===== config.mk =====
export PLATFORM = ihp-sg13g2
export DESIGN_NAME = mod_config_scheduler
export DESIGN_NICKNAME = d
export VERILOG_FILES = /design/src/rtl/mod_config_scheduler.sv
export SDC_FILE = /design/constraint.sdc
export NUM_CORES = 1
export LEC_CHECK = 0
export ABC_AREA = 1
export BUFFER_PORTS_ARGS = -buffer_cell sg13g2_buf_4
export CAP_MARGIN = 20
export CORE_UTILIZATION = 30
export DETAILED_ROUTE_END_ITERATION = 7
export SLEW_MARGIN = 20
export SYNTH_ARGS = -nofsm -noshare
export SYNTH_HDL_FRONTEND = slang
export SYNTH_SLANG_ARGS = --single-unit

===== constraint.sdc =====
create_clock -name CLK -period 3.1 [get_ports CLK]
set_clock_uncertainty 0.2 [all_clocks]
set_input_delay 0.465 -clock CLK [delete_from_list [all_inputs] [get_ports CLK]]
set_output_delay 0.465 -clock CLK [all_outputs]
set_load 0.005 [all_outputs]

===== src/rtl/mod_config_scheduler.sv =====
// mod_config_scheduler
// Stages host writes of the modulation cycle length, update period and buffer
// bank into shadow registers, and applies them atomically at an update-period
// boundary (tick mode) or at the next SYNC pulse (sync mode). Also owns the
// period counter that produces the UPDATE_TICK the sampler advances on.
//
// Register map (CPU_WE is a one-cycle strobe):
//   0 : MOD_CYCLE shadow
//   1 : UPDATE_CYCLE[15:0] shadow
//   2 : UPDATE_CYCLE[31:16] shadow
//   3 : commit  (CPU_DATA[0] = target bank, CPU_DATA[1] = apply on SYNC)
//
// Writes are honoured only while no commit is outstanding; anything written
// while PENDING is dropped and latches the sticky WR_ERR flag.

module mod_config_scheduler #(
  parameter logic [15:0] MOD_CYCLE_RST    = 16'd4000,
  parameter logic [31:0] UPDATE_CYCLE_RST = 32'd40960,
  parameter logic [31:0] UPDATE_CYCLE_MIN = 32'd16
) (
  input  logic        CLK,
  input  logic        RST,
  input  logic        CPU_WE,
  input  logic [1:0]  CPU_ADDR,
  input  logic [15:0] CPU_DATA,
  input  logic        SYNC,
  output logic [15:0] MOD_CYCLE,
  output logic [31:0] UPDATE_CYCLE,
  output logic        BANK_SEL,
  output logic        UPDATE_TICK,
  output logic        PENDING,
  output logic        APPLIED,
  output logic        WR_ERR,
  output logic [1:0]  DBG_STATE
);

  typedef enum logic [1:0] {
    ST_IDLE      = 2'd0,
    ST_PEND_TICK = 2'd1,
    ST_PEND_SYNC = 2'd2
  } state_t;

  localparam logic [1:0] ADDR_MOD    = 2'd0;
  localparam logic [1:0] ADDR_UPD_LO = 2'd1;
  localparam logic [1:0] ADDR_UPD_HI = 2'd2;
  localparam logic [1:0] ADDR_COMMIT = 2'd3;

  state_t      state;
  logic [31:0] cnt;

  // Shadow registers and the bank latched by the last accepted commit.
  logic [15:0] mod_sh;
  logic [31:0] upd_sh;
  logic        bank_sh;

  // Combinational decode of the current cycle.
  logic        boundary;
  logic        apply_now;
  logic        wr_shadow;
  logic        wr_commit;
  logic        wr_reject;
  logic [31:0] upd_clamped;
  logic [15:0] mod_clamped;

  // Decode boundary, apply and write acceptance for this cycle.
  always_comb begin
    boundary    = 1'b0;
    apply_now   = 1'b0;
    wr_shadow   = 1'b0;
    wr_commit   = 1'b0;
    wr_reject   = 1'b0;
    upd_clamped = upd_sh;
    mod_clamped = mod_sh;

    // The >= keeps the counter from ever running past the period even if
    // UPDATE_CYCLE were to shrink under a running count; an apply always
    // restarts the count at 0, so in practice only the == case fires.
    boundary = (cnt >= (UPDATE_CYCLE - 32'd1)) || SYNC;

    // Tick-mode commits apply on any boundary (a SYNC counts as one);
    // sync-mode commits ignore ordinary ticks and wait for SYNC itself.
    apply_now = ((state == ST_PEND_TICK) && boundary) ||
                ((state == ST_PEND_SYNC) && SYNC);

    wr_shadow = CPU_WE && (state == ST_IDLE) && (CPU_ADDR != ADDR_COMMIT);
    wr_commit = CPU_WE && (state == ST_IDLE) && (CPU_ADDR == ADDR_COMMIT);
    wr_reject = CPU_WE && (state != ST_IDLE);

    if (upd_sh < UPDATE_CYCLE_MIN) begin
      upd_clamped = UPDATE_CYCLE_MIN;
    end
    if (mod_sh == 16'd0) begin
      mod_clamped = 16'd1;
    end
  end

  // Period counter: restarts at every boundary and flags the tick one cycle later.
  always_ff @(posedge CLK or posedge RST) begin
    if (RST) begin
      cnt         <= 32'd0;
      UPDATE_TICK <= 1'b0;
    end else begin
      UPDATE_TICK <= boundary;
      if (boundary) begin
        cnt <= 32'd0;
      end else begin
        cnt <= cnt + 32'd1;
      end
    end
  end

  // Shadow registers: loaded from the bus only while no commit is outstanding.
  always_ff @(posedge CLK or posedge RST) begin
    if (RST) begin
      mod_sh  <= MOD_CYCLE_RST;
      upd_sh  <= UPDATE_CYCLE_RST;
      bank_sh <= 1'b0;
    end else begin
      if (wr_shadow) begin
        case (CPU_ADDR)
          ADDR_MOD:    mod_sh         <= CPU_DATA;
          ADDR_UPD_LO: upd_sh[15:0]   <= CPU_DATA;
          ADDR_UPD_HI: upd_sh[31:16]  <= CPU_DATA;
          default:     mod_sh         <= mod_sh;
        endcase
      end
      if (wr_commit) begin
        bank_sh <= CPU_DATA[0];
      end
    end
  end

  // Commit FSM: holds a pending commit and loads the active registers on apply.
  always_ff @(posedge CLK or posedge RST) begin
    if (RST) begin
      state        <= ST_IDLE;
      MOD_CYCLE    <= MOD_CYCLE_RST;
      UPDATE_CYCLE <= UPDATE_CYCLE_RST;
      BANK_SEL     <= 1'b0;
      PENDING      <= 1'b0;
      APPLIED      <= 1'b0;
      WR_ERR       <= 1'b0;
    end else begin
      APPLIED <= 1'b0;

      // Sticky: any write while a commit is outstanding, including a
      // second commit, is dropped and remembered until reset.
      if (wr_reject) begin
        WR_ERR <= 1'b1;
      end

      case (state)
        ST_IDLE: begin
          // A commit that lands on a boundary cycle only arms the FSM here;
          // the apply is evaluated from the pending state, so it waits for
          // the following boundary.
          if (wr_commit) begin
            PENDING <= 1'b1;
            if (CPU_DATA[1]) begin
              state <= ST_PEND_SYNC;
            end else begin
              state <= ST_PEND_TICK;
            end
          end
        end

        ST_PEND_TICK, ST_PEND_SYNC: begin
          // Same edge as the counter restart, so the new period counts
          // from 0 and a shrinking period can never strand cnt above it.
          if (apply_now) begin
            MOD_CYCLE    <= mod_clamped;
            UPDATE_CYCLE <= upd_clamped;
            BANK_SEL     <= bank_sh;
            APPLIED      <= 1'b1;
            PENDING      <= 1'b0;
            state        <= ST_IDLE;
          end
        end

        default: begin
          PENDING <= 1'b0;
          state   <= ST_IDLE;
        end
      endcase
    end
  end

  assign DBG_STATE = state;

endmodule


==> reports/qor.txt, run 1 <==
sequential share of the synthesized area - 54.3%
worst slack at placement - -0.0166 ns
worst-margin pin slew - 0.378 ns
I/O pins - 77
GRT Metal4 Usage - 0%
CTS tree - built
final routed DRC violation total - 0
Metal2 usage in global routing - 13.2%
Crit path max-delay family - simple AND/OR/NAND/NOR gates
Routed Metal4 length - 288 um
Most Frequent Cell on Critical Path - nor3_2
core box area - 40400 um^2
status - complete, but fails checks
post-layout util - 38.2%
H-tree depth - 5
largest net degree at the start of global routing - 17
port buffer count - 76
critical path data arrival time - 2.94 ns
failing checks - fanout limit
max_slew headroom - 84.9%
Die H - 237 um
first-pass GRT wire length - 38100 um
Lkg Pwr - 1650 nW
final WL - 24500 um
Req. time, crit path - 3.14 ns
Setup CP Type - flip-flop to flip-flop
prevailing post-synth register cell - dfrbpq_1
CTS root buf - buf_8
VDD IR-drop max - 18.1 mV
P&R area growth vs syn - 25.9%
total track usage - 5.82%
die extent in x - 237 um
initial core utilization - 30.4%
Ys Warns - 1
hold_buf cts - 0
fin crit period - 2.90 ns
full die area - 56300 um^2
GRT busiest layer - Metal2
Clock Sinks - 136
P per Cell Area - 413 nW/um^2
DRT Pass-1 Iters - 4
CP max stage cell - dfrbpq_2
CTS max path bufs - 3
final worst-path cycle share - 93.4%
Diodes inserted - 0
clock transition at the registers of the reported paths - 0.03 ns
share of cells above drive strength 1 - 19.3%
crit-path max cell delay - 0.21 ns
final hold violation count - 0
Worst setup EP type - flip-flop
DP HPWL - 19200 um
Metal3 global-route usage - 10.3%
mapped cell area - 12300 um^2
final net count - 1029
routed via count - 5637
crit path cell chain - nor3_2, nand4_1, nor3_2, nand4_1, buf_2, nor3_2, nand4_1, nor3_2, buf_2, nand3_1, nand2_1, xnor2_1, nand3_1, nor2_2, nand2_2, nand2_2, buf_2, buf_1, buf_1, nor3_1
Net Count, Synth - 832
number of maximum-capacitance violations - 0
total congestion overflow - 0
Cells after Synth - 810
Metal2 WL - 12600 um
RSZ-0062 raised after global routing - true
worst skew pair latency - 0.37 ns
Routed Metal3 length - 11700 um
initial antenna violation count - 0
Routed WL per cell - 24.2 um
synthesized flop and latch total - 136
Hold WC Path Type - primary input to flip-flop
Rows - 53
pins over their fanout limit - 1
fmax - 0.345 GHz
Distinct cells, synth - 26
DRT iter0 DRCs - 218
vias in the first global route - 5890
Routed Antenna Nets - 0
Max FO, Critical Path - 7
routed vias/inst - 5.56
GPL Wtd Cong - 0.510
TAP cells - 0
Setup WS post-layout - 0.203 ns
nature of the critical path startpoint - flip-flop
Tot Pwr - 6.37 mW
TritonCTS buffer count - 49
endpoints failing setup - 0
syn_area_per_cell - 15.1 um^2
worst path bufs/invs - 5
Slew Viols, Final - 0
## synthesized netlist by cell type (9+ instances only)
master	number	area [um^2]
a21oi_1	21	191
buf_1	15	109
dfrbpq_1	136	6660
inv_1	109	593
nand2_1	181	1310
nand2_2	11	120
nand3_1	30	272
nand4_1	9	98.0
nor2_1	77	559
nor3_1	38	345
o21ai_1	101	916
xnor2_1	15	218
## layout by cell type (no fill, tap or decap), drive strengths merged, types with 7 or more instances in the layout
| master | netlist | layout |
|---|---|---|
| nand2b | 7 | 7 |
| xnor2 | 15 | 15 |
| a21oi | 21 | 21 |
| nand4 | 9 | 9 |
| nor2b | 13 | 13 |
| nor4 | 7 | 7 |
| inv | 109 | 117 |
| buf | 28 | 223 |
| o21ai | 101 | 101 |
| nand3 | 30 | 30 |
| dfrbpq | 136 | 136 |
| nor3 | 42 | 42 |
| nand2 | 192 | 192 |
| nor2 | 85 | 85 |
## per-layer routing
metal   vias up  share of wire (%)
Metal1     3104                  -
Metal2     2488                 51
Metal3       45                 48
Metal4        0                1.2
Metal5        -                  0
## cell type report
type	count	area, um^2
Sequential cell	136	6670
Fill cell	2586	24900
Multi-Input combinational cell	537	4720
Inverter	109	599
Clock buffer	49	1500
Timing Repair Buffer	174	1910
Clock inverter	8	43.5
## state kept, by name, indices dropped and copies added, names as in the netlist
name / cells
UPDATE_TICK: 1
bank_sh: 1
UPDATE_CYCLE: 32
BANK_SEL: 1
WR_ERR: 1
mod_sh: 16
PENDING: 1
MOD_CYCLE: 16
upd_sh: 32
cnt: 32
APPLIED: 1
DBG_STATE: 2
## where the power goes
group | switching (mW) | internal [mW] | total [mW]
combinational | 0.520 | 0.536 | 1.06
sequential | 0.240 | 2.91 | 3.15
clock | 0.630 | 1.53 | 2.17
## worst register-to-register path: stages, from the launching register on
cell and delay, ns:
dfrbpq_2 0.21, nor3_2 0.10, nand4_1 0.18, nor3_2 0.14, nand4_1 0.12, buf_2 0.11
nor3_2 0.11, nand4_1 0.20, nor3_2 0.17, buf_2 0.12, nand3_1 0.12, nand2_1 0.09
xnor2_1 0.10, nand3_1 0.10, nor2_2 0.07, nand2_2 0.06, nand2_2 0.05, buf_2 0.08
buf_1 0.17, buf_1 0.19, nor3_1 0.08
## cell families after synthesis
group	after synthesis	share of synthesized area, %
xor gates and xnor gates	16	1.89
DFF	136	54.3
buffers and inverters	137	7.78
AOI/OAI and AO/OA	127	9.48
and+or+nand+nor	394	26.5
## path summary, 6_finish.rpt
check                                             from                      endpoint  slack, ns  depth (start not counted)
max reg2reg                UPDATE_CYCLE[0]$_DFFE_PP0P_             cnt[27]$_DFF_PP0_       0.20                         20
max in group asynchronous                          RST        upd_sh[16]$_DFFE_PP0P_       1.75                          5
min reg2reg                           cnt[0]$_DFF_PP0_              cnt[0]$_DFF_PP0_       0.08                          1
min in group asynchronous                          RST  UPDATE_CYCLE[10]$_DFFE_PP0P_       0.22                          2
min                                        CPU_DATA[8]         mod_sh[8]$_DFFE_PP1P_       0.06                          2
max                        UPDATE_CYCLE[0]$_DFFE_PP0P_             cnt[27]$_DFF_PP0_       0.20                         20
## stage by stage
| step | hold WS [ns] | setup TNS, ns | std cells | instance area (um^2) |
|---|---|---|---|---|
| final | 0.0578 | 0 | 1013 | 15400 |
| after global routing | 0.0328 | -0.190 | 1013 | 15400 |
| after CTS | 0.0381 | 0 | 983 | 15100 |
| after detailed placement | 0.0797 | -0.0502 | 926 | 13600 |
| after global placement | 0.0758 | 0 | 926 | 13600 |
| after floorplan | 0.0574 | 0 | 810 | 12300 |
## what timing repair did
action                     4_1_cts  5_1_grt
setup buffers                    0       30
pin swaps                        0       25
setup endpoints to repair       11       80
gates resized for setup          1       32
Note: power is estimated with default switching activity, not from simulation.
==> inputs of run 2 (changes only) <==
--- a/config.mk
+++ b/config.mk
@@ -10,6 +10,7 @@
 export CAP_MARGIN = 20
 export CORE_UTILIZATION = 30
 export DETAILED_ROUTE_END_ITERATION = 7
+export PLACE_DENSITY = 0.6
 export SLEW_MARGIN = 20
 export SYNTH_ARGS = -nofsm -noshare
 export SYNTH_HDL_FRONTEND = slang
==> reports/qor.txt, run 2 (synthesis results as in run 1) <==
final routed DRC violation total - 0
H-tree depth - 5
full die area - 56300 um^2
final worst-path cycle share - 96.3%
Clock Sinks - 136
port buffer count - 76
core box area - 40400 um^2
TritonCTS buffer count - 49
Most Frequent Cell on Critical Path - buf_1
setup slack, reg-to-reg - 0.12 ns
Hold WC Path Type - primary input to flip-flop
Switching Share - 22.0%
post-layout util - 38.6%
TAP cells - 0
status - complete, but fails checks
P&R area growth vs syn - 27.0%
max_slew headroom - 84.8%
total track usage - 5.84%
CTS tree - built
Req. time, crit path - 3.13 ns
Die H - 237 um
Routed WL per cell - 24.3 um
Comb power frac - 16.7%
largest net degree at the start of global routing - 17
RSZ-0062 raised after global routing - true
fmax - 0.335 GHz
Routed Antenna Nets - 0
routed via count - 5837
Int Pwr - 4.98 mW
crit-path max cell delay - 0.19 ns
pins over their fanout limit - 1
DRT iter0 DRCs - 254
share of cells above drive strength 1 - 19.5%
CP max stage cell - dfrbpq_2
most common cell after layout, fill and taps aside - nand2_1
final WL - 25000 um
number of maximum-capacitance violations - 0
Slew Viols, Final - 0
fin crit period - 2.98 ns
biggest regs - UPDATE_CYCLE: 32 flops, cnt: 32 flops, upd_sh: 32 flops
Metal2 WL - 12800 um
first-pass GRT wire length - 37700 um
nature of the critical path startpoint - flip-flop
worst-margin pin slew - 0.381 ns
Fillers - 2558
routed vias/inst - 5.68
initial core utilization - 30.4%
Rows - 53
P per Cell Area - 410 nW/um^2
CTS max path bufs - 3
clock transition at the registers of the reported paths - 0.02 ns
Setup CP Type - flip-flop to flip-flop
total congestion overflow - 0
most frequent cells in the layout - 168 x nand2_1, 134 x dfrbpq_1, 115 x inv_1
Worst setup EP type - flip-flop
worst skew pair latency - 0.37 ns
DRT Pass-1 Iters - 4
VDD IR-drop max - 3.88 mV
failing checks - fanout limit
initial antenna violation count - 0
I/O pins - 77
Post-Route Hold Slack - 0.0584 ns
Routed Metal4 length - 500 um
critical path data arrival time - 3.02 ns
hold_buf cts - 0
Multi-input gate area - 4750 um^2
Lkg Pwr - 1650 nW
die extent in x - 237 um
Reg power frac - 49.1%
endpoints failing setup - 0
switching power - 1.40 mW
vias in the first global route - 5907
CTS root buf - buf_8
Max FO, Critical Path - 4
clock share of power - 34.1%
final hold violation count - 0
final net count - 1044
FF/Latch Area - 6670 um^2
GPL Wtd Cong - 0.508
Routed Metal3 length - 11700 um
DP HPWL - 18900 um
Diodes inserted - 0
run 2: power groups by stage:
stage	Clock [mW]	Sequential [mW]	Combinational [mW]
final	2.18	3.14	1.07
after CTS	2.19	3.14	1.07
after floorplan	0	3.07	0.563
after global routing	2.29	3.18	1.21
after detailed placement	0	3.16	1.07
after global placement	0	3.15	1.06
run 2: per-stage QoR:
step	setup WS (ns)	instance area, um^2	cells	TNS [ns]	power [mW]
2_1_floorplan	0.369	12300	810	0	3.64
3_3_place_gp	0.113	13600	928	0	4.21
3_5_place_dp	0.0725	13600	928	0	4.22
4_1_cts	0.0525	15100	985	0	6.41
5_1_grt	-0.145	15600	1028	-1.89	6.68
6_report	0.116	15600	1028	0	6.38
run 2: cell type report:
class / instances / area share [%]
Sequential cell: 136 / 42.8
Multi-Input combinational cell: 537 / 30.5
Timing Repair Buffer: 189 / 12.9
Clock buffer: 49 / 9.66
Inverter: 109 / 3.83
Clock inverter: 8 / 0.280
run 2: final timing paths:
path	cells past startpoint	end	start
min in group asynchronous	2	BANK_SEL$_DFFE_PP0P_	RST
hold / removal	2	mod_sh[11]$_DFFE_PP1P_	CPU_DATA[11]
hold reg to reg	1	cnt[0]$_DFF_PP0_	cnt[0]$_DFF_PP0_
setup / recovery	34	cnt[15]$_DFF_PP0_	cnt[0]$_DFF_PP0_
max in group asynchronous	5	MOD_CYCLE[3]$_DFFE_PP0P_	RST
setup reg to reg	34	cnt[15]$_DFF_PP0_	cnt[0]$_DFF_PP0_
run 2: per-layer routing:
metal | GRT usage, % | vias to the layer above | part of all wire (%)
Metal1 | - | 3132 | -
Metal2 | 13.2 | 2616 | 51
Metal3 | 10.3 | 89 | 47
Metal4 | 0.132 | 0 | 2.0
Metal5 | 0 | - | 0
run 2: worst max-delay path, delay by kind of cell (launching register included):
family | cells | cell delay, ns
simple gates | 16 | 1.22
buf+inv | 18 | 1.25
flops | 1 | 0.19
run 2: what timing repair did:
action                                  in CTS  in global routing
resized for setup                            0                 39
setup buffers                                0                 44
endpoints found under the setup margin       0                 74
==> inputs of run 3 (changes only) <==
--- a/config.mk
+++ b/config.mk
@@ -8,6 +8,7 @@
 export ABC_AREA = 1
 export BUFFER_PORTS_ARGS = -buffer_cell sg13g2_buf_4
 export CAP_MARGIN = 20
+export CORE_ASPECT_RATIO = 0.75
 export CORE_UTILIZATION = 30
 export DETAILED_ROUTE_END_ITERATION = 7
 export PLACE_DENSITY = 0.6
==> reports/qor.txt, run 3 (synthesis results as in run 1) <==
I/O pins - 77
Diodes inserted - 0
fin cells - 1013
share of cells above drive strength 1 - 20.7%
number of maximum-capacitance violations - 0
worst-margin pin slew - 0.397 ns
P per Cell Area - 411 nW/um^2
VDD IR-drop max - 16.8 mV
worst path bufs/invs - 6
Critical Path Stages - 24
Most Frequent Cell on Critical Path - nand2_2
crit path cell chain - buf_8, nor2_2, nand3_1, nor3_2, nand4_1, nor3_2, nand4_1, buf_4, nor3_2, nand4_1, buf_2, nand2_2, nand3_1, a21oi_1, nor2b_2, nand2_2, nand2_2, nand2_2, nand2_2, nand2_2, buf_8, buf_16, buf_16, o21ai_1
Crit path max-delay family - simple AND/OR/NAND/NOR gates
port buffer count - 76
final net count - 1029
RSZ-0062 raised after global routing - true
CP max stage cell - nand4_1
CTS max path bufs - 3
H-tree depth - 5
routed via count - 5630
Req. time, crit path - 3.13 ns
largest net degree at the start of global routing - 17
Setup CP Type - flip-flop to flip-flop
routed vias/inst - 5.56
fin crit period - 2.98 ns
die extent in x - 268 um
TAP cells - 0
critical path data arrival time - 3.01 ns
vias in the first global route - 5982
DRT Pass-1 Iters - 4
initial core utilization - 31.0%
total congestion overflow - 0
P&R area growth vs syn - 27.6%
Clock Sinks - 136
endpoints failing setup - 0
most frequent cells in the layout - 170 x nand2_1, 132 x dfrbpq_1, 116 x inv_1
clock transition at the registers of the reported paths - 0.02 ns
Max FO, Critical Path - 8
Routed Antenna Nets - 0
Hold WC Path Type - primary input to flip-flop
cells on worst reg2reg path - 24
Slew Viols, Final - 0
Rows - 45
total track usage - 5.74%
Top Metal Used - Metal4
biggest regs - UPDATE_CYCLE: 32 flops, cnt: 32 flops, upd_sh: 32 flops
DRT iter0 DRCs - 182
GPL Wtd Cong - 0.519
Die H - 210 um
Lkg Pwr - 1600 nW
hold path depth - 2
nature of the critical path startpoint - flip-flop
TritonCTS buffer count - 49
Routed WL per cell - 23.8 um
fmax - 0.336 GHz
final routed DRC violation total - 0
core box area - 39600 um^2
post-route cell area - 15700 um^2
final worst-path cycle share - 96.1%
placed standard-cell area - 13600 um^2
status - complete, but fails checks
failing checks - fanout limit
final hold violation count - 0
Routed Metal4 length - 227 um
Worst setup EP type - flip-flop
Routed Metal3 length - 12600 um
max_slew headroom - 84.1%
most common cell after layout, fill and taps aside - nand2_1
DP HPWL - 18600 um
worst skew pair latency - 0.36 ns
Metal2 WL - 11300 um
pins over their fanout limit - 1
initial antenna violation count - 0
crit-path max cell delay - 0.20 ns
final WL - 24100 um
placed insts - 931
first-pass GRT wire length - 38300 um
full die area - 56400 um^2
CTS root buf - buf_8
CTS tree - built
[run 3: cell count changes in the layout (fill, tap and decap cells not counted), sizes merged]
| cell | before | now |
|---|---|---|
| buf | 238 | 223 |
[run 3: final timing paths]
check                                                 start                            to  slack [ns]
worst min-delay path                            CPU_DATA[1]      DBG_STATE[0]$_DFFE_PP0P_        0.06
worst min register to register             cnt[0]$_DFF_PP0_              cnt[0]$_DFF_PP0_        0.08
max in group asynchronous                               RST         mod_sh[2]$_DFFE_PP0P_        1.70
min in group asynchronous                               RST  UPDATE_CYCLE[30]$_DFFE_PP0P_        0.16
worst max-delay path            UPDATE_CYCLE[1]$_DFFE_PP0P_   UPDATE_CYCLE[3]$_DFFE_PP0P_        0.12
worst max register to register  UPDATE_CYCLE[1]$_DFFE_PP0P_   UPDATE_CYCLE[3]$_DFFE_PP0P_        0.12
[run 3: power breakdown]
part	switching, mW	internal, mW
sequential	0.224	2.91
clock	0.659	1.53
combinational	0.540	0.573
total	1.42	5.02
[run 3: timing repair]
item / in CTS / in global routing
setup buffers: 0 / 25
hold buffers: 0 / 0
endpoints found under the setup margin: 1 / 81
gates resized for setup: 1 / 49
pin swaps: 0 / 18
[run 3: metrics by stage]
| step | setup slack, ns | total power [mW] | utilization (%) | TNS [ns] | hold slack (ns) |
|---|---|---|---|---|---|
| CTS | 0.0279 | 6.43 | 38.4 | 0 | 0.0350 |
| detailed placement | 0.0145 | 4.23 | 34.4 | 0 | 0.0846 |
| global route | -0.0800 | 6.74 | 39.5 | -2.44 | 0.0348 |
| global placement | 0.0669 | 4.23 | 34.4 | 0 | 0.0789 |
| floorplan | 0.369 | 3.64 | - | 0 | 0.0574 |
| finish | 0.122 | 6.44 | 39.5 | 0 | 0.0579 |
[run 3: final cells by class]
| cell class | instances | area, um^2 |
|---|---|---|
| clock inverter | 8 | 43.5 |
| fill | 2473 | 23900 |
| inverter | 109 | 595 |
| clock buffer | 49 | 1500 |
| multi-input combinational | 537 | 4720 |
| timing repair buffer | 174 | 2120 |
| sequential | 136 | 6670 |
[run 3: routing by layer]
layer / track usage, % / up-vias
Metal1: - / 3111
Metal2: 12.0 / 2482
Metal3: 11.0 / 37
Metal4: 0.00762 / 0
Metal5: 0 / -
